This design was run with modified .lib files in place of the original ASAP7 PDK's. Gate delays, capacitances and power were changed (see the excerpt below), so these are not the results of the original ASAP7. The PDK's .lef, .gds and wire RC files are unchanged.

**config.mk**
```make
export PLATFORM = asap7
export DESIGN_NAME = pipe_stage_elastic
export DESIGN_NICKNAME = d
export VERILOG_FILES = /design/src/rtl/pipe_stage_elastic.sv
export SDC_FILE = /design/constraint.sdc
export NUM_CORES = 1
export LEC_CHECK = 0
export ABC_AREA = 1
export BC_NLDM_LIB_FILES = /design/modified/asap7sc7p5t_AO_RVT_FF_nldm_211120.lib /design/modified/asap7sc7p5t_INVBUF_RVT_FF_nldm_220122.lib /design/modified/asap7sc7p5t_OA_RVT_FF_nldm_211120.lib /design/modified/asap7sc7p5t_SIMPLE_RVT_FF_nldm_211120.lib /design/modified/asap7sc7p5t_SEQ_RVT_FF_nldm_220123.lib
export BUFFER_PORTS_ARGS = -buffer_cell BUFx2_ASAP7_75t_R
export CAP_MARGIN = 20
export CORE_UTILIZATION = 45
export CORNER = BC
export CTS_CLUSTER_SIZE = 25
export DETAILED_ROUTE_END_ITERATION = 10
export PLACE_DENSITY = 0.66
export SLEW_MARGIN = 20
export SYNTH_ARGS = -nofsm -noshare
export SYNTH_HDL_FRONTEND = slang
export SYNTH_SLANG_ARGS = --single-unit
```
**constraint.sdc**
```tcl
# times in ps, capacitances in fF
create_clock -name reloj -period 410 [get_ports reloj]
set_input_delay 61.5 -clock reloj [delete_from_list [all_inputs] [get_ports reloj]]
set_output_delay 61.5 -clock reloj [all_outputs]
set_load 2 [all_outputs]
```
**src/rtl/pipe_stage_elastic.sv**
```systemverilog
`default_nettype none
// ============================================================================
// Module   : pipe_stage_elastic
// Brief    : Elastic inter-stage pipeline register with valid/ready handshake,
//            optional 2-entry skid buffer, synchronous flush and bubble value.
// Revision : 1.0 - initial release
// ============================================================================
module pipe_stage_elastic #(
    parameter int              WIDTH     = 111,
    parameter logic [WIDTH-1:0] RESET_VAL = {WIDTH{1'b0}},
    parameter bit              SKID      = 1'b1
) (
    input  logic             reloj,
    input  logic             resetn,
    input  logic             in_valid,
    output logic             in_ready,
    input  logic [WIDTH-1:0] in_data,
    input  logic             flush,
    output logic             out_valid,
    input  logic             out_ready,
    output logic [WIDTH-1:0] out_data,
    output logic [1:0]       occupancy
);

    // Encoding doubles as the occupancy count.
    localparam logic [1:0] c_EMPTY = 2'd0;
    localparam logic [1:0] c_ONE   = 2'd1;
    localparam logic [1:0] c_TWO   = 2'd2;

    logic [1:0]       r_state;
    logic [1:0]       w_state_nxt;
    logic [WIDTH-1:0] r_main;
    logic [WIDTH-1:0] w_main_nxt;
    logic [WIDTH-1:0] r_skid;
    logic [WIDTH-1:0] w_skid_nxt;
    logic             w_in_ready;
    logic             w_in_fire;
    logic             w_out_fire;

    assign out_valid  = (r_state != c_EMPTY);
    assign out_data   = r_main;
    assign occupancy  = r_state;
    assign in_ready   = w_in_ready;
    assign w_in_fire  = in_valid & w_in_ready;
    assign w_out_fire = out_valid & out_ready;

    always_comb begin
        w_state_nxt = r_state;
        w_main_nxt  = r_main;
        w_skid_nxt  = r_skid;
        if (flush) begin
            w_state_nxt = c_EMPTY;
            w_main_nxt  = RESET_VAL;
        end else begin
            case (r_state)
                c_EMPTY: begin
                    if (w_in_fire) begin
                        w_state_nxt = c_ONE;
                        w_main_nxt  = in_data;
                    end
                end
                c_ONE: begin
                    if (w_in_fire && w_out_fire) begin
                        w_main_nxt = in_data;
                    end else if (w_in_fire && SKID) begin
                        w_state_nxt = c_TWO;
                        w_skid_nxt  = in_data;
                    end else if (w_out_fire) begin
                        w_state_nxt = c_EMPTY;
                    end
                end
                c_TWO: begin
                    if (w_out_fire) begin
                        w_state_nxt = c_ONE;
                        w_main_nxt  = r_skid;
                    end
                end
                default: begin
                    w_state_nxt = c_EMPTY;
                    w_main_nxt  = RESET_VAL;
                end
            endcase
        end
    end

    always_ff @(posedge reloj or negedge resetn) begin
        if (!resetn) begin
            r_state <= c_EMPTY;
            r_main  <= RESET_VAL;
            r_skid  <= {WIDTH{1'b0}};
        end else begin
            r_state <= w_state_nxt;
            r_main  <= w_main_nxt;
            r_skid  <= w_skid_nxt;
        end
    end

    generate
        if (SKID) begin : g_skid
            // Registered ready breaks the out_ready -> in_ready timing path.
            logic r_in_ready;
            always_ff @(posedge reloj or negedge resetn) begin
                if (!resetn) begin
                    r_in_ready <= 1'b1;
                end else begin
                    r_in_ready <= (w_state_nxt != c_TWO);
                end
            end
            assign w_in_ready = r_in_ready;
        end else begin : g_no_skid
            assign w_in_ready = !out_valid | out_ready;
        end
    endgenerate

endmodule
`default_nettype wire

```
**asap7_excerpts/config.mk**
```make
# From asap7/config.mk (excerpt)
# The design's config.mk overrides what is set with ?=.
export DONT_USE_CELLS          = *x1p*_ASAP7* *xp*_ASAP7*
export DONT_USE_CELLS          += SDF* ICG*
export IO_PLACER_H             ?= M4
export IO_PLACER_V             ?= M5
export MIN_ROUTING_LAYER       ?= M2
export MIN_CLK_ROUTING_LAYER   ?= M4
export MAX_ROUTING_LAYER       ?= M7
```
**asap7_excerpts/tech.lef**
```lef
# From asap7/lef/asap7_tech_1x_201209.lef (excerpt)
LAYER M1
  TYPE ROUTING ;
  DIRECTION VERTICAL ;
  PITCH 0.036 ;
  WIDTH 0.018 ;
END M1
LAYER M2
  TYPE ROUTING ;
  DIRECTION HORIZONTAL ;
  WIDTH 0.018 ;
  PITCH 0.045 0.036 ;
END M2
LAYER M3
  TYPE ROUTING ;
  DIRECTION VERTICAL ;
  PITCH 0.036 ;
  WIDTH 0.018 ;
END M3
LAYER M4
  TYPE ROUTING ;
  DIRECTION HORIZONTAL ;
  PITCH 0.048 ;
  WIDTH 0.024 ;
END M4
LAYER M5
  TYPE ROUTING ;
  DIRECTION VERTICAL ;
  PITCH 0.048 ;
  WIDTH 0.024 ;
END M5
LAYER M6
  TYPE ROUTING ;
  DIRECTION HORIZONTAL ;
  PITCH 0.064 ;
  WIDTH 0.032 ;
END M6
LAYER M7
  TYPE ROUTING ;
  DIRECTION VERTICAL ;
  PITCH 0.064 ;
  WIDTH 0.032 ;
  TYPE ROUTING ;
  DIRECTION VERTICAL ;
END M7
# From asap7/lef/asap7sc7p5t_28_R_1x_220121a.lef (excerpt)
SITE asap7sc7p5t
  CLASS CORE ;
  SIZE 0.054 BY 0.270 ;
END asap7sc7p5t
```
**asap7_excerpts/setRC.tcl**
```tcl
# From asap7/setRC.tcl (excerpt)
# kohm/um and fF/um, for estimates until the routed wires are extracted.
set_layer_rc -layer M2 -resistance 4.62311E-02 -capacitance 1.84542E-01
set_layer_rc -layer M3 -resistance 3.63251E-02 -capacitance 1.53955E-01
set_layer_rc -layer M4 -resistance 2.03083E-02 -capacitance 1.89434E-01
set_layer_rc -layer M5 -resistance 1.93005E-02 -capacitance 1.71593E-01
set_layer_rc -layer M6 -resistance 1.18619E-02 -capacitance 1.76146E-01
set_layer_rc -layer M7 -resistance 1.25311E-02 -capacitance 1.47030E-01
set_wire_rc -signal -resistance 3.23151E-02 -capacitance 1.73323E-01
set_wire_rc -clock -resistance 5.13971E-02 -capacitance 1.44549E-01
```
**asap7_excerpts/modified/cells.lib**
```liberty
/* modified .lib (not the original values) */
/* An excerpt, not the whole library; the values are the modified ones that the flow read. It holds,
   for a selection of cell families, the type with the most instances after synthesis (run 1). Some
   cells of the worst setup path after layout (run 1) are included. Delay tables are given for some
   arcs of that path, cut to the rows and columns near its slews and loads. The other tables are
   samples, cut to their first index points. All files have the units and conditions of the first.
   Other cells, attributes and tables are omitted. */
/* /design/modified/asap7sc7p5t_INVBUF_RVT_FF_nldm_220122.lib (modified) */
library (asap7sc7p5t_INVBUF_RVT_FF_nldm_211120) {
  delay_model : table_lookup;
  capacitive_load_unit (1,ff);
  leakage_power_unit : "1pW";
  time_unit : "1ps";
  voltage_unit : "1V";
  input_threshold_pct_fall : 50;
  input_threshold_pct_rise : 50;
  nom_voltage : 0.77;
  output_threshold_pct_fall : 50;
  output_threshold_pct_rise : 50;
  slew_lower_threshold_pct_fall : 10;
  slew_lower_threshold_pct_rise : 10;
  slew_upper_threshold_pct_fall : 90;
  slew_upper_threshold_pct_rise : 90;
  lu_table_template (delay_template_7x7_x1) {
    variable_1 : input_net_transition;
    variable_2 : total_output_net_capacitance;
  }
  cell (BUFx2_ASAP7_75t_R) {
    area : 0.0729;
    leakage_power () {
      value : 66.1037;
    }
    pin (Y) {
      direction : output;
      function : "A";
    }
    pin (A) {
      direction : input;
      capacitance : 0.502027;
    }
  }
  cell (BUFx6f_ASAP7_75t_R) {
    area : 0.1458;
    pin (Y) {
      direction : output;
      function : "A";
      timing () {
        related_pin : "A";
        timing_sense : positive_unate;
        timing_type : combinational;
        cell_rise (delay_template_7x7_x1) {
          index_1 ("10, 20, 40");
          index_2 ("46.08, 92.16, 184.32");
          values ( \
            "39.4787, 64.2917, 113.571", \
            "42.5982, 67.2893, 116.508", \
            "46.9329, 71.657, 120.962" \
          );
        }
      }
    }
    pin (A) {
      direction : input;
      capacitance : 1.15985;
    }
  }
  cell (INVx1_ASAP7_75t_R) {
    area : 0.04374;
    leakage_power () {
      value : 31.6377;
    }
    pin (Y) {
      direction : output;
      function : "!A";
      timing () {
        related_pin : "A";
        timing_sense : negative_unate;
        timing_type : combinational;
        cell_rise (delay_template_7x7_x1) {
          index_1 ("5, 10");
          index_2 ("0.72, 1.44");
          values ( \
            "4.94214, 6.82132", \
            "6.34855, 8.42151" \
          );
        }
      }
    }
    pin (A) {
      direction : input;
      capacitance : 0.799948;
    }
  }
}
/* /design/modified/asap7sc7p5t_OA_RVT_FF_nldm_211120.lib (modified) */
library (asap7sc7p5t_OA_RVT_FF_nldm_211120) {
  lu_table_template (delay_template_7x7_x1) {
    variable_1 : input_net_transition;
    variable_2 : total_output_net_capacitance;
  }
  cell (OA21x2_ASAP7_75t_R) {
    area : 0.10206;
    leakage_power () {
      value : 91.1626;
    }
    pin (Y) {
      direction : output;
      function : "(A1 * B) + (A2 * B)";
      timing () {
        related_pin : "A1";
        timing_sense : positive_unate;
        timing_type : combinational;
        cell_rise (delay_template_7x7_x1) {
          index_1 ("5, 10");
          index_2 ("1.44, 2.88, 5.76");
          values ( \
            "15.9379, 18.5166, 22.9338", \
            "17.4271, 20.0065, 24.4202" \
          );
        }
      }
    }
    pin (A1) {
      direction : input;
      capacitance : 0.754396;
    }
    pin (A2) {
      direction : input;
      capacitance : 0.791158;
    }
    pin (B) {
      direction : input;
      capacitance : 0.776312;
    }
  }
}
/* /design/modified/asap7sc7p5t_SIMPLE_RVT_FF_nldm_211120.lib (modified) */
library (asap7sc7p5t_SIMPLE_RVT_FF_nldm_250407) {
  lu_table_template (delay_template_7x7) {
    variable_1 : input_net_transition;
    variable_2 : total_output_net_capacitance;
  }
  power_lut_template (power_template_7x7) {
    variable_1 : input_transition_time;
    variable_2 : total_output_net_capacitance;
  }
  cell (AND2x2_ASAP7_75t_R) {
    area : 0.08748;
    cell_leakage_power : 116.065;
    leakage_power () {
      value : 116.065;
    }
    pin (Y) {
      direction : output;
      function : "(A * B)";
      timing () {
        related_pin : "A";
        timing_sense : positive_unate;
        timing_type : combinational;
        cell_rise (delay_template_7x7) {
          index_1 ("5, 10, 20");
          index_2 ("1.44, 2.88");
          values ( \
            "15.8326, 18.5436", \
            "16.8894, 19.5978", \
            "18.7754, 21.4982" \
          );
        }
      }
    }
    pin (A) {
      direction : input;
      capacitance : 0.559872;
    }
    pin (B) {
      direction : input;
      capacitance : 0.571241;
    }
  }
  cell (MAJx2_ASAP7_75t_R) {
    area : 0.13122;
    cell_leakage_power : 129.735;
    leakage_power () {
      value : 129.735;
    }
    pin (Y) {
      direction : output;
      function : "(A * B) + (A * C) + (B * C)";
      timing () {
        related_pin : "A";
        timing_sense : positive_unate;
        timing_type : combinational;
        cell_rise (delay_template_7x7) {
          index_1 ("5, 10, 20");
          index_2 ("1.44, 2.88, 5.76");
          values ( \
            "16.076, 18.5631, 22.818", \
            "17.4732, 19.9565, 24.2009", \
            "20.237, 22.7129, 26.9475" \
          );
        }
      }
    }
    pin (A) {
      direction : input;
      capacitance : 0.567677;
    }
    pin (B) {
      direction : input;
      capacitance : 1.0756;
    }
    pin (C) {
      direction : input;
      capacitance : 0.926272;
    }
  }
  cell (NAND2x1_ASAP7_75t_R) {
    area : 0.08748;
    cell_leakage_power : 106.613;
    leakage_power () {
      value : 106.613;
    }
    pin (Y) {
      direction : output;
      function : "(!A) + (!B)";
      internal_power () {
        related_pin : "B";
        rise_power (power_template_7x7) {
          index_1 ("5, 10, 20");
          index_2 ("0.72, 1.44, 2.88");
          values ( \
            "0.284891, 0.311478, 0.335805", \
            "0.259838, 0.282905, 0.309735", \
            "0.25098, 0.26478, 0.283293" \
          );
        }
      }
    }
    pin (A) {
      direction : input;
      capacitance : 0.981872;
    }
    pin (B) {
      direction : input;
      capacitance : 0.9833;
    }
  }
  cell (NAND2x2_ASAP7_75t_R) {
    area : 0.1458;
    pin (Y) {
      direction : output;
      function : "(!A) + (!B)";
      timing () {
        related_pin : "A";
        timing_sense : negative_unate;
        timing_type : combinational;
        cell_fall (delay_template_7x7) {
          index_1 ("40, 80");
          index_2 ("5.76, 11.52, 23.04");
          values ( \
            "15.7421, 22.8552, 35.4145", \
            "18.9966, 27.7417, 42.1915" \
          );
        }
      }
    }
    pin (A) {
      direction : input;
      capacitance : 1.91017;
    }
    pin (B) {
      direction : input;
      capacitance : 2.0218;
    }
  }
  cell (NOR2x1_ASAP7_75t_R) {
    area : 0.08748;
    cell_leakage_power : 71.103;
    leakage_power () {
      value : 71.103;
    }
    pin (Y) {
      direction : output;
      function : "(!A * !B)";
      internal_power () {
        related_pin : "B";
        rise_power (power_template_7x7) {
          index_1 ("5, 10");
          index_2 ("0.72, 1.44");
          values ( \
            "0.728471, 0.745306", \
            "0.709754, 0.723715" \
          );
        }
      }
    }
    pin (A) {
      direction : input;
      capacitance : 0.99139;
    }
    pin (B) {
      direction : input;
      capacitance : 1.00481;
    }
  }
  cell (NOR3x1_ASAP7_75t_R) {
    area : 0.16038;
    pin (Y) {
      direction : output;
      function : "(!A * !B * !C)";
      timing () {
        related_pin : "C";
        timing_sense : negative_unate;
        timing_type : combinational;
        cell_fall (delay_template_7x7) {
          index_1 ("160, 320");
          index_2 ("0.72, 1.44");
          values ( \
            "25.1436, 28.3727", \
            "34.8812, 39.0046" \
          );
        }
      }
    }
    pin (A) {
      direction : input;
      capacitance : 1.30606;
    }
    pin (B) {
      direction : input;
      capacitance : 1.27081;
    }
    pin (C) {
      direction : input;
      capacitance : 1.23505;
    }
  }
  cell (TIEHIx1_ASAP7_75t_R) {
    area : 0.04374;
    cell_leakage_power : 1.27997;
    leakage_power () {
      value : 1.27997;
    }
    pin (H) {
      direction : output;
      function : "1";
    }
  }
}
/* /design/modified/asap7sc7p5t_SEQ_RVT_FF_nldm_220123.lib (modified) */
library (asap7sc7p5t_SEQ_RVT_FF_nldm_220123) {
  lu_table_template (delay_template_7x7) {
    variable_1 : input_net_transition;
    variable_2 : total_output_net_capacitance;
  }
  power_lut_template (passive_power_template_7x1) {
    variable_1 : input_transition_time;
  }
  cell (DFFASRHQNx1_ASAP7_75t_R) {
    area : 0.37908;
    leakage_power () {
      value : 148.723;
    }
    pin (QN) {
      direction : output;
      function : "IQN";
      timing () {
        related_pin : "CLK";
        timing_sense : non_unate;
        timing_type : rising_edge;
        cell_rise (delay_template_7x7) {
          index_1 ("10, 20");
          index_2 ("5.76, 11.52");
          values ( \
            "56.3592, 72.5292", \
            "59.0157, 75.1796" \
          );
        }
      }
    }
    pin (CLK) {
      direction : input;
      capacitance : 0.603782;
      internal_power () {
        when : "(!D * !RESETN * !SETN * !QN)";
        rise_power (passive_power_template_7x1) {
          index_1 ("5, 10, 20");
          values ( \
            "0.62886, 0.619761, 0.610947" \
          );
        }
      }
    }
    pin (D) {
      direction : input;
      capacitance : 0.748115;
    }
    pin (RESETN) {
      direction : input;
      capacitance : 0.963491;
    }
    pin (SETN) {
      direction : input;
      capacitance : 1.39735;
    }
    ff (IQN,IQNN) {
      clear : "!SETN";
      clocked_on : "CLK";
      next_state : "!D";
      preset : "!RESETN";
    }
  }
}
```
Results with the modified .lib:
# Word level (Yosys, flattened, before mapping)
# Index checks and enable logic that the tools add are counted.
# classes
n_mux	12
bitwise_logic	4
n_eq_ne	6
reduce_logical	5
# ops
operator	n
111-bit 2-to-1 mux	4
111-bit case mux with 3 select lines	1
2-bit 2-to-1 mux	6
3-bit inequality test, second input constant	3
2-bit case mux with 3 select lines	1
4-bit AND reduction	1
3-bit AND reduction	1
1-bit AND	2
2-bit by 1-bit == test with 1-bit output, second input constant	1
2-bit == test, second input constant	1
2-bit logical NOT	1
2-bit inequality test, second input constant	1
1-bit NOT	2
2-bit nonzero test	1
1-bit logical AND	1
# totals
output_inout_bits	115
word_cells	31
ff_bits	225
input_bits	116

# Logic depth before layout (Yosys ltp)
# Gate-level depths: netlist (run 1).
# logic_depth
ltp_word	8
mapped_depth	9
ltp_nobuf	6

# Worst setup path after synthesis (run 1)
# OpenSTA, ideal clock, no wires.
# synth_path
path_kind	input -> register
startpoint	input flush
endpoint	register r_main[0], in the netlist out_data[0]
setup_time_ps	14.5
required_ps	395.5
stages	8
arrival_time_ps	184.4
n_path_buf	3
path_slack_ps	211.0
path_cell_list	BUFx3 -> INVx3 -> NAND2x2 -> NOR2x1 -> BUFx6f -> BUFx2 -> NOR3x1 -> NOR2x1
# synth_via
elab_chain_len	2
word_cells_on_any_way	5
classes_between	3 x eq/ne; 1 x mux; 1 x reduce/logical
# synth_rtl
item	line_no	rtl
start: declaration	18	input logic flush,
3-bit inequality test (no line)	-	
3-bit AND reduction (no line)	-	
end signal: assignment	93	r_main <= w_main_nxt;
end: declaration	32	logic [WIDTH-1:0] r_main;
# Several ways; a longest one is shown, not always the timed one.
# A chain may end at the register's enable or synchronous reset.

# Worst setup path after layout (run 1)
# layout_path
startpoint	register r_state[1], in the netlist occupancy[1]
endpoint	register r_main[36], in the netlist out_data[36]
# layout_via
elab_chain_len	5
word_cells_on_any_way	12
classes_between	5 x eq/ne; 2 x mux; 1 x bitwise; 4 x reduce/logical
# layout_rtl
item	line_no	rtl
start: declaration	30	logic [1:0] r_state;
start signal: assignment	88	r_state <= c_EMPTY;
start signal: assignment	92	r_state <= w_state_nxt;
2-bit nonzero test	40	assign out_valid = (r_state != c_EMPTY);
1-bit AND	45	assign w_out_fire = out_valid & out_ready;
1-bit logical AND	63	if (w_in_fire && w_out_fire) begin
3-bit inequality test (no line)	-	
3-bit AND reduction (no line)	-	
# Several ways; a longest one is shown, not always the timed one.

# Cells and area after synthesis (run 1), for the excerpt's cell types
# synth_cells_by_type
cell	n	total_area_um2
NOR2x1	455	39.803
INVx1	229	10.016
DFFASRHQNx1	225	85.293
NAND2x1	223	19.508
AND2x2	113	9.885
NOR3x1	112	17.963
OA21x2	111	11.329
BUFx2	85	6.196
BUFx6f	12	1.750
NAND2x2	1	0.146
MAJx2	1	0.131
TIEHIx1	1	0.044
types not in the excerpt (5)	139	20.339
total	1707	222.403

# Cell delays on the worst setup path of the routed design (run 1)
# Extracted parasitics: loads include the wires, and delays are computed at the effective capacitance, not at the whole load.
# layout_path_start
path_kind	register -> register
launch_clock_arrival_ps	76.2
# layout_arcs
cell	pins	edge_in_out	input_wire_delay_ps	in_slew_ps	output_load_fF	cell_delay_ps	out_arrival_ps
DFFASRHQNx1	CLK to QN	rise to rise	0.0	15.2	9.54	67.8	144.0
NAND2x2	A to Y	rise to fall	1.0	67.0	10.88	24.5	169.5
NOR2x2	B to Y	fall to rise	0.8	38.1	3.86	12.9	183.2
BUFx6f	A to Y	rise to rise	0.3	17.3	98.55	33.8	217.4
NOR3x1	C to Y	rise to fall	94.5	308.1	1.38	37.8	349.7
NOR2x1	B to Y	fall to rise	0.2	42.7	0.87	9.6	359.5
# layout_path_end
arrival_time_ps	359.6
required_ps	469.6
path_slack_ps	110.0

Results with the modified .lib:
==> impl_metrics.env, run 1 <==
export IMPL_synth_comb_area_leader="simple AND/OR/NAND/NOR gates"
export IMPL_start_util=0.453
export IMPL_cts_resized=0
export IMPL_synth_compound_area_share=0.0515
export IMPL_min_from="in_data[52]"
export IMPL_clk_path_buf_depth=3
export IMPL_die_h_um=24.2
export IMPL_clock_sinks=225
export IMPL_worst_pin_slew_ps=311
export IMPL_placementRows=82
export IMPL_yosys_area_share_adder=0.000590
export IMPL_synth_xor_area_frac=0
export IMPL_num_vias=14700
export IMPL_fill_cells=2712
export IMPL_max_freq_mhz=3330
export IMPL_power_switching_uw=884
export IMPL_skew_ps=7.10
export IMPL_ys_ff_latch=225
export IMPL_reg2reg_from="occupancy[1]"
export IMPL_fin_crit_sh=0.732
export IMPL_critPathLaunchType="flip-flop"
export IMPL_syn_cell_area_um2=222
export IMPL_grt_max_degree=112
export IMPL_routed_wl_m3_mm=2.29
export IMPL_viasPerCell=6.50
export IMPL_cts_buffers=16
export IMPL_hold_viol_final=0
export IMPL_tns_ps=0
export IMPL_globalplace_congestion=0.535
export IMPL_final_max_slew_viol_count=0
export IMPL_worstPathArrival_ps=360
export IMPL_setup_viol=0
export IMPL_grt_pass1_vias=14000
export IMPL_netlist_cell_type_count=17
export IMPL_required_ps=470
export IMPL_drive_gt1_frac=0.250
export IMPL_internal_power_mw=3.31
export IMPL_run_status="finished, final reports clean"
export IMPL_hold_end="r_skid[52]"
export IMPL_avgSynthCellArea_um2=0.130
export IMPL_synthCells=1707
export IMPL_ir_worst_vdd_v=0.00775
export IMPL_synth_area_top_cells="DFFASRHQNx1 38%, NOR2x1 18%, NAND2x1 8.8%, NOR3x1 8.1%, NAND3x1 8.0%"
export IMPL_ys_warn_count=1
export IMPL_wire_per_inst_um=2.11
export IMPL_yosysSeqAreaShare=0.384
export IMPL_io_buffer_count=230
export IMPL_ant_nets=0
export IMPL_p_seq_frac=0.451
export IMPL_clk_latency_ps=77
export IMPL_root_buffer="BUFx8"
export IMPL_cap_violations=0
export IMPL_m2_length_mm=1.87
export IMPL_drc=0
export IMPL_async_flop_share=1.00
export IMPL_grt_pass1_wl_mm=7.47
export IMPL_final_util=0.519
export IMPL_p_sw_frac=0.211
export IMPL_ioPinCount=231
export IMPL_drt_iter0_markers=201
export IMPL_yosys_area_top_type_share=0.384
export IMPL_wl_m4_um=448
export IMPL_synth_flop_cell="DFFASRHQNx1"
export IMPL_grt_overflow=0
export IMPL_cp_end_kind="flip-flop"
export IMPL_hold_depth=4
export IMPL_cellPowerDensity_nw_per_um2=16400
export IMPL_max_slew_margin=0.0294
export IMPL_synth_top_cell_by_area="DFFASRHQNx1"
export IMPL_core_area_um2=491
export IMPL_clkSlewWorstSetupHoldPaths_ps=15
export IMPL_reg2reg_depth=5
export IMPL_whs_ps=9.82
export IMPL_finalNetCount=2208
export IMPL_path_max_fanout=70
export IMPL_p_leak_nw=156
export IMPL_diodes=0
export IMPL_rsz0062_at_grt="false"
export IMPL_totalWireLength_mm=4.77
export IMPL_p_total_mw=4.19
export IMPL_synthTopCellsByCount="455 x NOR2x1, 229 x INVx1, 225 x DFFASRHQNx1"
export IMPL_reg2reg_to="out_data[36]"
export IMPL_power_share_clock=0.300
export IMPL_min_period_ps=300
export IMPL_yosysMostFrequentCell="NOR2x1"
export IMPL_chipWidth_um=24.2
export IMPL_h_tree_depth=1
export IMPL_syn_to_final_growth_pct=14.7
export IMPL_p_comb_frac=0.250
export IMPL_dpl_hpwl_mm=3.01
export IMPL_grtUsageTotal=0.0981
export IMPL_first_pass_iters=3
export IMPL_die_area_um2=587
export IMPL_rrSetupSlack_ps=110
export IMPL_hp_class="in -> reg"
export IMPL_yosys_area_share_simple=0.473
export IMPL_critical_path_class="reg -> reg"
export IMPL_cts_tree="built"
==> worst max path at each step <==
stage	cells after the start	slack [ps]	end	from
after global placement	7	139	r_skid[50]	flush
final	5	110	out_data[36]	occupancy[1]
after CTS	5	138	r_skid[49]	occupancy[1]
after detailed placement	8	135	out_data[27]	flush
after global routing	7	126	out_data[37]	occupancy[1]
after floorplan	8	211	out_data[0]	flush
==> stage by stage <==
step	cells	setup slack, ps	area, um^2
floorplan	1931	211	232
global placement	2233	139	248
detailed placement	2233	135	248
CTS	2260	138	254
global route	2264	126	255
finish	2264	110	255
==> flip-flops by register name, summed over array words and instances (netlist names) <==
name,count
out_data,111
occupancy,2
in_ready,1
r_skid,111
==> critical path, cell delays in order, from the launching register on <==
cell,delay (ps)
DFFASRHQNx1,68
NAND2x2,24
NOR2x2,13
BUFx6f,34
NOR3x1,38
NOR2x1,10
==> what timing repair did <==
item / in CTS / in global routing
endpoints found under the hold margin: 9 / 9
setup buffers: 0 / 0
hold buffers: 1 / 1
==> layout make-up <==
class	instances	area, um^2	area share
multi-input cells	1128	117	0.459
flip-flops and latches	225	85.3	0.334
repair buffers	265	21.5	0.0842
inverters	231	10.2	0.0399
tie cells	225	9.84	0.0386
clock buffers	25	6.42	0.0251
well taps	164	4.78	0.0187
clock inverters	1	0.0583	0.000229
==> logic make-up after synthesis <==
family                     count (synthesis)
buffers and inverters                    353
AOI/OAI and AO/OA                        112
DFF                                      225
and+or+nand+nor                         1015
adders and majority gates                  1
other                                      1
==> layout by cell type (no fill, tap or decap), types with 17 or more instances in the layout <==
cell type	n
DFFASRHQNx1	225
AND2x2	113
NOR3x1	111
NAND3x1	111
TIEHIx1	225
BUFx16f	17
OA21x2	111
INVx1	229
NAND2x1	222
BUFx2	230
NOR2x1	451
==> layer usage <==
layer,share of wire,global-route usage,vias up
M1,-,-,5654
M7,0,0,-
M5,0.034,0.0222,0
M4,0.094,0.0250,145
M3,0.48,0.198,750
M6,0,0,0
M2,0.39,0.235,8177
==> power by group through the flow <==
stage	Clock (mW)	Sequential, mW	Combinational [mW]
6_report	1.26	1.89	1.05
5_1_grt	1.29	1.90	1.09
4_1_cts	1.27	1.89	1.05
3_5_place_dp	0	1.93	1.04
3_3_place_gp	0	1.92	1.04
2_1_floorplan	0	1.91	0.806
Note: power is estimated with default switching activity, not from simulation.
==> run 2, diff against run 1 <==
ABC_AREA = 0   (was 1)
PLACE_DENSITY = 0.7   (was 0.66)
clock period = 270 ps   (was 410 ps; I/O delays follow)
Results with the modified .lib:
==> run 2 against run 1 <==
Effect of this change:
- clock power grew 85%
- clock skew fell by 1.7 ps
- die area decreased by 18%
- largest power group unchanged
- total power grew 58%
- synthesized cell count down 34%
- sequential power grew 48%
- area after synthesis shrank 19%
- combinational power grew 43%
- hold slack lost 4.4 ps
- highest routed layer unchanged
- routed wire length shrank 8.0%
- critical path depth did not move
==> impl_metrics.env, run 2 <==
export IMPL_run_status="finished, final reports clean"
export IMPL_routed_wl_m3_mm=2.17
export IMPL_skew_ps=5.42
export IMPL_ant_nets=0
export IMPL_drt_iter0_markers=323
export IMPL_rsz0062_at_grt="false"
export IMPL_async_flop_share=1.00
export IMPL_placed_cell_area_um2=210
export IMPL_finalNetCount=2041
export IMPL_hold_viol_final=0
export IMPL_top_layer_used="M5"
export IMPL_dpl_hpwl_mm=2.80
export IMPL_h_tree_depth=2
export IMPL_cts_buffers=35
export IMPL_worstPathArrival_ps=320
export IMPL_instances_no_fill=2090
export IMPL_synth_xor_area_frac=0
export IMPL_final_cell_mix="574 x BUFx2, 225 x DFFASRHQNx1, 225 x TIEHIx1, 223 x INVx1, 112 x NOR2x1"
export IMPL_setup_viol=0
export IMPL_core_area_um2=393
export IMPL_cap_violations=0
export IMPL_grt_overflow=0
export IMPL_chipWidth_um=22.0
export IMPL_die_area_um2=484
export IMPL_finalInstanceArea_um2=244
export IMPL_fin_crit_sh=0.926
export IMPL_wl_m4_um=390
export IMPL_max_slew_margin=0.294
export IMPL_worst_pin_slew_ps=226
export IMPL_ir_worst_vdd_v=0.0102
export IMPL_viasPerCell=6.72
export IMPL_synth_area_top_cells="DFFASRHQNx1 47%, AO211x2 14%, AOI22x1 9.0%, OAI21x1 7.2%, NOR2x1 5.4%"
export IMPL_clk_latency_ps=85
export IMPL_drc=0
export IMPL_cp_end_kind="flip-flop"
export IMPL_cellPowerDensity_nw_per_um2=27100
export IMPL_die_h_um=22.0
export IMPL_yosys_area_top_type_share=0.474
export IMPL_clock_sinks=225
export IMPL_mostFrequentLayoutCell="BUFx2"
export IMPL_yosys_area_share_simple=0.0614
export IMPL_m2_length_mm=1.63
export IMPL_synth_top_cell_by_area="DFFASRHQNx1"
export IMPL_synth_compound_area_share=0.364
export IMPL_tns_ps=0
export IMPL_clk_path_buf_depth=3
export IMPL_synthCells=1126
export IMPL_p_leak_nw=103
export IMPL_netlist_cell_type_count=25
export IMPL_avgSynthCellArea_um2=0.160
export IMPL_ys_ff_latch=225
export IMPL_fill_cells=1828
export IMPL_dp_cells=1688
export IMPL_grt_pass1_vias=13100
export IMPL_syn_cell_area_um2=180
export IMPL_start_util=0.458
export IMPL_totalWireLength_mm=4.39
export IMPL_critPathLaunchType="flip-flop"
export IMPL_synthTopCellsByCount="225 x DFFASRHQNx1, 223 x INVx1, 112 x NOR2x1"
export IMPL_first_pass_iters=4
export IMPL_placementRows=73
export IMPL_path_max_fanout=47
export IMPL_grtUsageTotal=0.107
export IMPL_ys_warn_count=1
export IMPL_yosys_area_share_adder=0
export IMPL_max_freq_mhz=4000
export IMPL_io_buffer_count=230
export IMPL_syn_to_final_growth_pct=35.8
export IMPL_wire_per_inst_um=2.10
export IMPL_num_vias=14000
export IMPL_required_ps=340
export IMPL_drive_gt1_frac=0.420
export IMPL_globalplace_congestion=0.562
export IMPL_min_period_ps=250
export IMPL_clkSlewWorstSetupHoldPaths_ps=13
export IMPL_synth_flop_cell="DFFASRHQNx1"
export IMPL_root_buffer="BUFx4"
export IMPL_ioPinCount=231
export IMPL_yosysSeqAreaShare=0.474
export IMPL_cts_tree="built"
export IMPL_grt_pass1_wl_mm=6.72
export IMPL_final_max_slew_viol_count=0
export IMPL_critical_path_class="reg -> reg"
export IMPL_grt_max_degree=58
export IMPL_diodes=0
export IMPL_yosysMostFrequentCell="DFFASRHQNx1"
export IMPL_synth_comb_area_leader="compound AO/OA/AOI/OAI gates"
export IMPL_hp_class="in -> reg"
[run 2: worst paths after layout]
kind,from,end,slack [ps],cells past startpoint
worst max register to register,occupancy[0],r_skid[1],20,5
max in group asynchronous,resetn,r_skid[103],150,5
worst min register to register,r_skid[36],out_data[36],52,3
min in group asynchronous,resetn,in_ready,19,5
worst max-delay path,occupancy[0],r_skid[1],20,5
worst min-delay path,in_data[110],out_data[110],5,5
[run 2: worst max-delay path: stages, from the launching register on]
cell,delay [ps]
DFFASRHQNx1,59
INVx2,16
AND5x2,53
BUFx6f,39
AO21x1,26
BUFx2,16
[run 2: metal layers]
metal	GRT usage	vias up
M6	0	0
M3	0.217	861
M4	0.0248	208
M1	-	5124
M7	0	-
M2	0.250	7850
M5	0.0334	0
[run 2: final cells by class]
cell class | instances | area [um^2] | share of cell area
tap | 146 | 4.26 | 0.0174
clock inverter | 2 | 0.117 | 0.000477
tie | 225 | 9.84 | 0.0403
timing repair buffer | 639 | 49.3 | 0.202
clock buffer | 54 | 8.91 | 0.0364
multi-input combinational | 573 | 76.8 | 0.314
sequential | 225 | 85.3 | 0.349
inverter | 226 | 9.94 | 0.0407
[run 2: cells by family after synthesis]
| kind of cell | Yosys count |
|---|---|
| buffers and inverters | 327 |
| other | 1 |
| DFF | 225 |
| and+or+nand+nor | 123 |
| AOI/OAI and AO/OA | 450 |
[run 2: repair_timing]
action	4_1_cts	5_1_grt
setup buffers	0	0
resized for setup	0	0
hold buffers	285	61
hold endpoints to repair	271	84
[run 2: per-stage QoR]
step                hold WS [ps]  setup WS (ps)  total power, mW   util
floorplan                   15.2           70.5             3.77      -
global placement            51.9           40.9             4.09  0.535
detailed placement          52.0           37.6             4.11  0.535
CTS                      0.00292           28.5             6.58  0.611
global route              -0.499           13.9             6.74  0.622
finish                      5.46           20.0             6.62  0.622
[run 2: power by group]
group	internal (mW)	switching (mW)
clock network	1.80	0.524
logic	0.904	0.592
registers	2.59	0.202
total	5.30	1.32
==> run 3, diff against run 2 <==
CAP_MARGIN = 30   (was 20)
CORE_UTILIZATION = 39   (was 45)
PLACE_DENSITY = 0.62   (was 0.7)
Results with the modified .lib:
==> run 3 against run 2 <==
Effect of this change:
- utilization fell by 11 points
- cell area down 4.4%
- clock skew increased by 1.6 ps
- via count fell by 6.3%
- clock power down 21%
- highest routed layer is now M7
- routed wire length decreased by 3.5%
- register-to-register slack improved by 12 ps
- count of clock-buffer cells in the layout is 33 lower
- critical path type unchanged
- global-route usage decreased by 1.5 points
- flip-flop and latch count did not move
==> impl_metrics.env, run 3 (synthesis results as in run 2) <==
export IMPL_finalNetCount=1897
export IMPL_required_ps=335
export IMPL_die_h_um=23.5
export IMPL_critical_path_class="reg -> reg"
export IMPL_path_max_fanout=17
export IMPL_fill_cells=2253
export IMPL_fin_crit_sh=0.881
export IMPL_setup_viol=0
export IMPL_clkSlewWorstSetupHoldPaths_ps=17
export IMPL_syn_to_final_growth_pct=29.8
export IMPL_totalWireLength_mm=4.24
export IMPL_run_status="finished, final reports clean"
export IMPL_cap_violations=0
export IMPL_hp_class="in -> reg"
export IMPL_final_util=0.511
export IMPL_min_period_ps=238
export IMPL_chipWidth_um=23.5
export IMPL_tns_ps=0
export IMPL_clock_sinks=225
export IMPL_final_cell_mix="458 x BUFx2, 225 x DFFASRHQNx1, 225 x TIEHIx1, 223 x INVx1, 112 x NOR2x1"
export IMPL_grt_pass1_wl_mm=6.72
export IMPL_viasPerCell=6.75
export IMPL_core_area_um2=457
export IMPL_diodes=0
export IMPL_grt_pass1_vias=12600
export IMPL_grt_overflow=0
export IMPL_skew_ps=6.97
export IMPL_max_freq_mhz=4210
export IMPL_postCtsSetupRepairBufs=0
export IMPL_clk_latency_ps=76
export IMPL_drc=0
export IMPL_wire_per_inst_um=2.18
export IMPL_placementRows=79
export IMPL_ir_worst_vdd_v=0.0143
export IMPL_cts_buffers=17
export IMPL_worst_pin_slew_ps=149
export IMPL_max_slew_margin=0.534
export IMPL_hold_viol_final=0
export IMPL_grtUsageTotal=0.0920
export IMPL_h_tree_depth=1
export IMPL_clk_path_buf_depth=3
export IMPL_cts_tree="built"
export IMPL_io_buffer_count=230
export IMPL_mostFrequentLayoutCell="BUFx2"
export IMPL_critPathLaunchType="flip-flop"
export IMPL_final_max_slew_viol_count=0
export IMPL_drive_gt1_frac=0.370
export IMPL_cellPowerDensity_nw_per_um2=25900
export IMPL_placed_cell_area_um2=210
export IMPL_rsz0062_at_grt="false"
export IMPL_cp_end_kind="flip-flop"
export IMPL_ioPinCount=231
export IMPL_worstPathArrival_ps=303
export IMPL_drt_iter0_markers=259
export IMPL_die_area_um2=551
export IMPL_finalInstanceArea_um2=234
export IMPL_globalplace_congestion=0.547
export IMPL_dpl_hpwl_mm=2.85
export IMPL_grt_max_degree=55
export IMPL_num_vias=13200
export IMPL_start_util=0.394
export IMPL_first_pass_iters=4
export IMPL_root_buffer="BUFx8"
export IMPL_p_leak_nw=97.4
export IMPL_ant_nets=0
-- run 3: per-stage QoR --
stage / hold slack, ps / setup WS [ps] / cells / power, mW
2_1_floorplan: 15.2 / 70.5 / 1350 / 3.77
3_3_place_gp: 50.7 / 46.6 / 1690 / 4.10
3_5_place_dp: 50.4 / 38.8 / 1690 / 4.11
4_1_cts: 1.24 / 38.7 / 1948 / 6.06
5_1_grt: 1.01 / 26.9 / 1948 / 6.17
6_report: 3.43 / 32.3 / 1948 / 6.04
-- run 3: path summary, 6_finish.rpt --
path,from,endpoint,slack [ps],depth (start not counted)
setup / recovery,occupancy[1],out_data[9],32,6
hold / removal,in_data[34],out_data[34],3,4
setup reg to reg,occupancy[1],out_data[9],32,6
hold reg to reg,r_skid[86],out_data[86],48,3
max in group asynchronous,resetn,in_ready,175,3
min in group asynchronous,resetn,out_data[86],8,3
-- run 3: repair_timing --
action / in CTS / in global routing
gates resized for setup: 0 / 0
hold buffers: 230 / 0
hold endpoints to repair: 253 / 0
-- run 3: final cells by class --
type / instances / area (um^2) / share of cell area
sequential: 225 / 85.3 / 0.365
multi-input combinational: 573 / 76.8 / 0.329
timing repair buffer: 513 / 40.7 / 0.174
inverter: 226 / 9.94 / 0.0426
tie: 225 / 9.84 / 0.0421
clock buffer: 21 / 5.83 / 0.0250
tap: 158 / 4.61 / 0.0197
clock inverter: 7 / 0.583 / 0.00250
-- run 3: worst max-delay path, cell delays in order (launching register included) --
cell and delay [ps]:
DFFASRHQNx1 65, INVx3 17, AO31x2 29, BUFx6f 24, BUFx6f 27, AO211x2 37
OAI21x1 9
-- run 3: layer usage --
metal  vias to the layer above  track usage  share of wire  wire (um)
M1                        4826            -              -          -
M2                        7453        0.228           0.41       1730
M3                         713        0.180           0.47       1990
M4                         156       0.0214          0.084        358
M5                           3       0.0230          0.037        158
M6                           3            0              0          0
M7                           -            0        0.00071          3
-- run 3: where the power goes --
group	switching, mW	internal (mW)
registers	0.200	2.58
clock network	0.542	1.30
logic	0.576	0.837
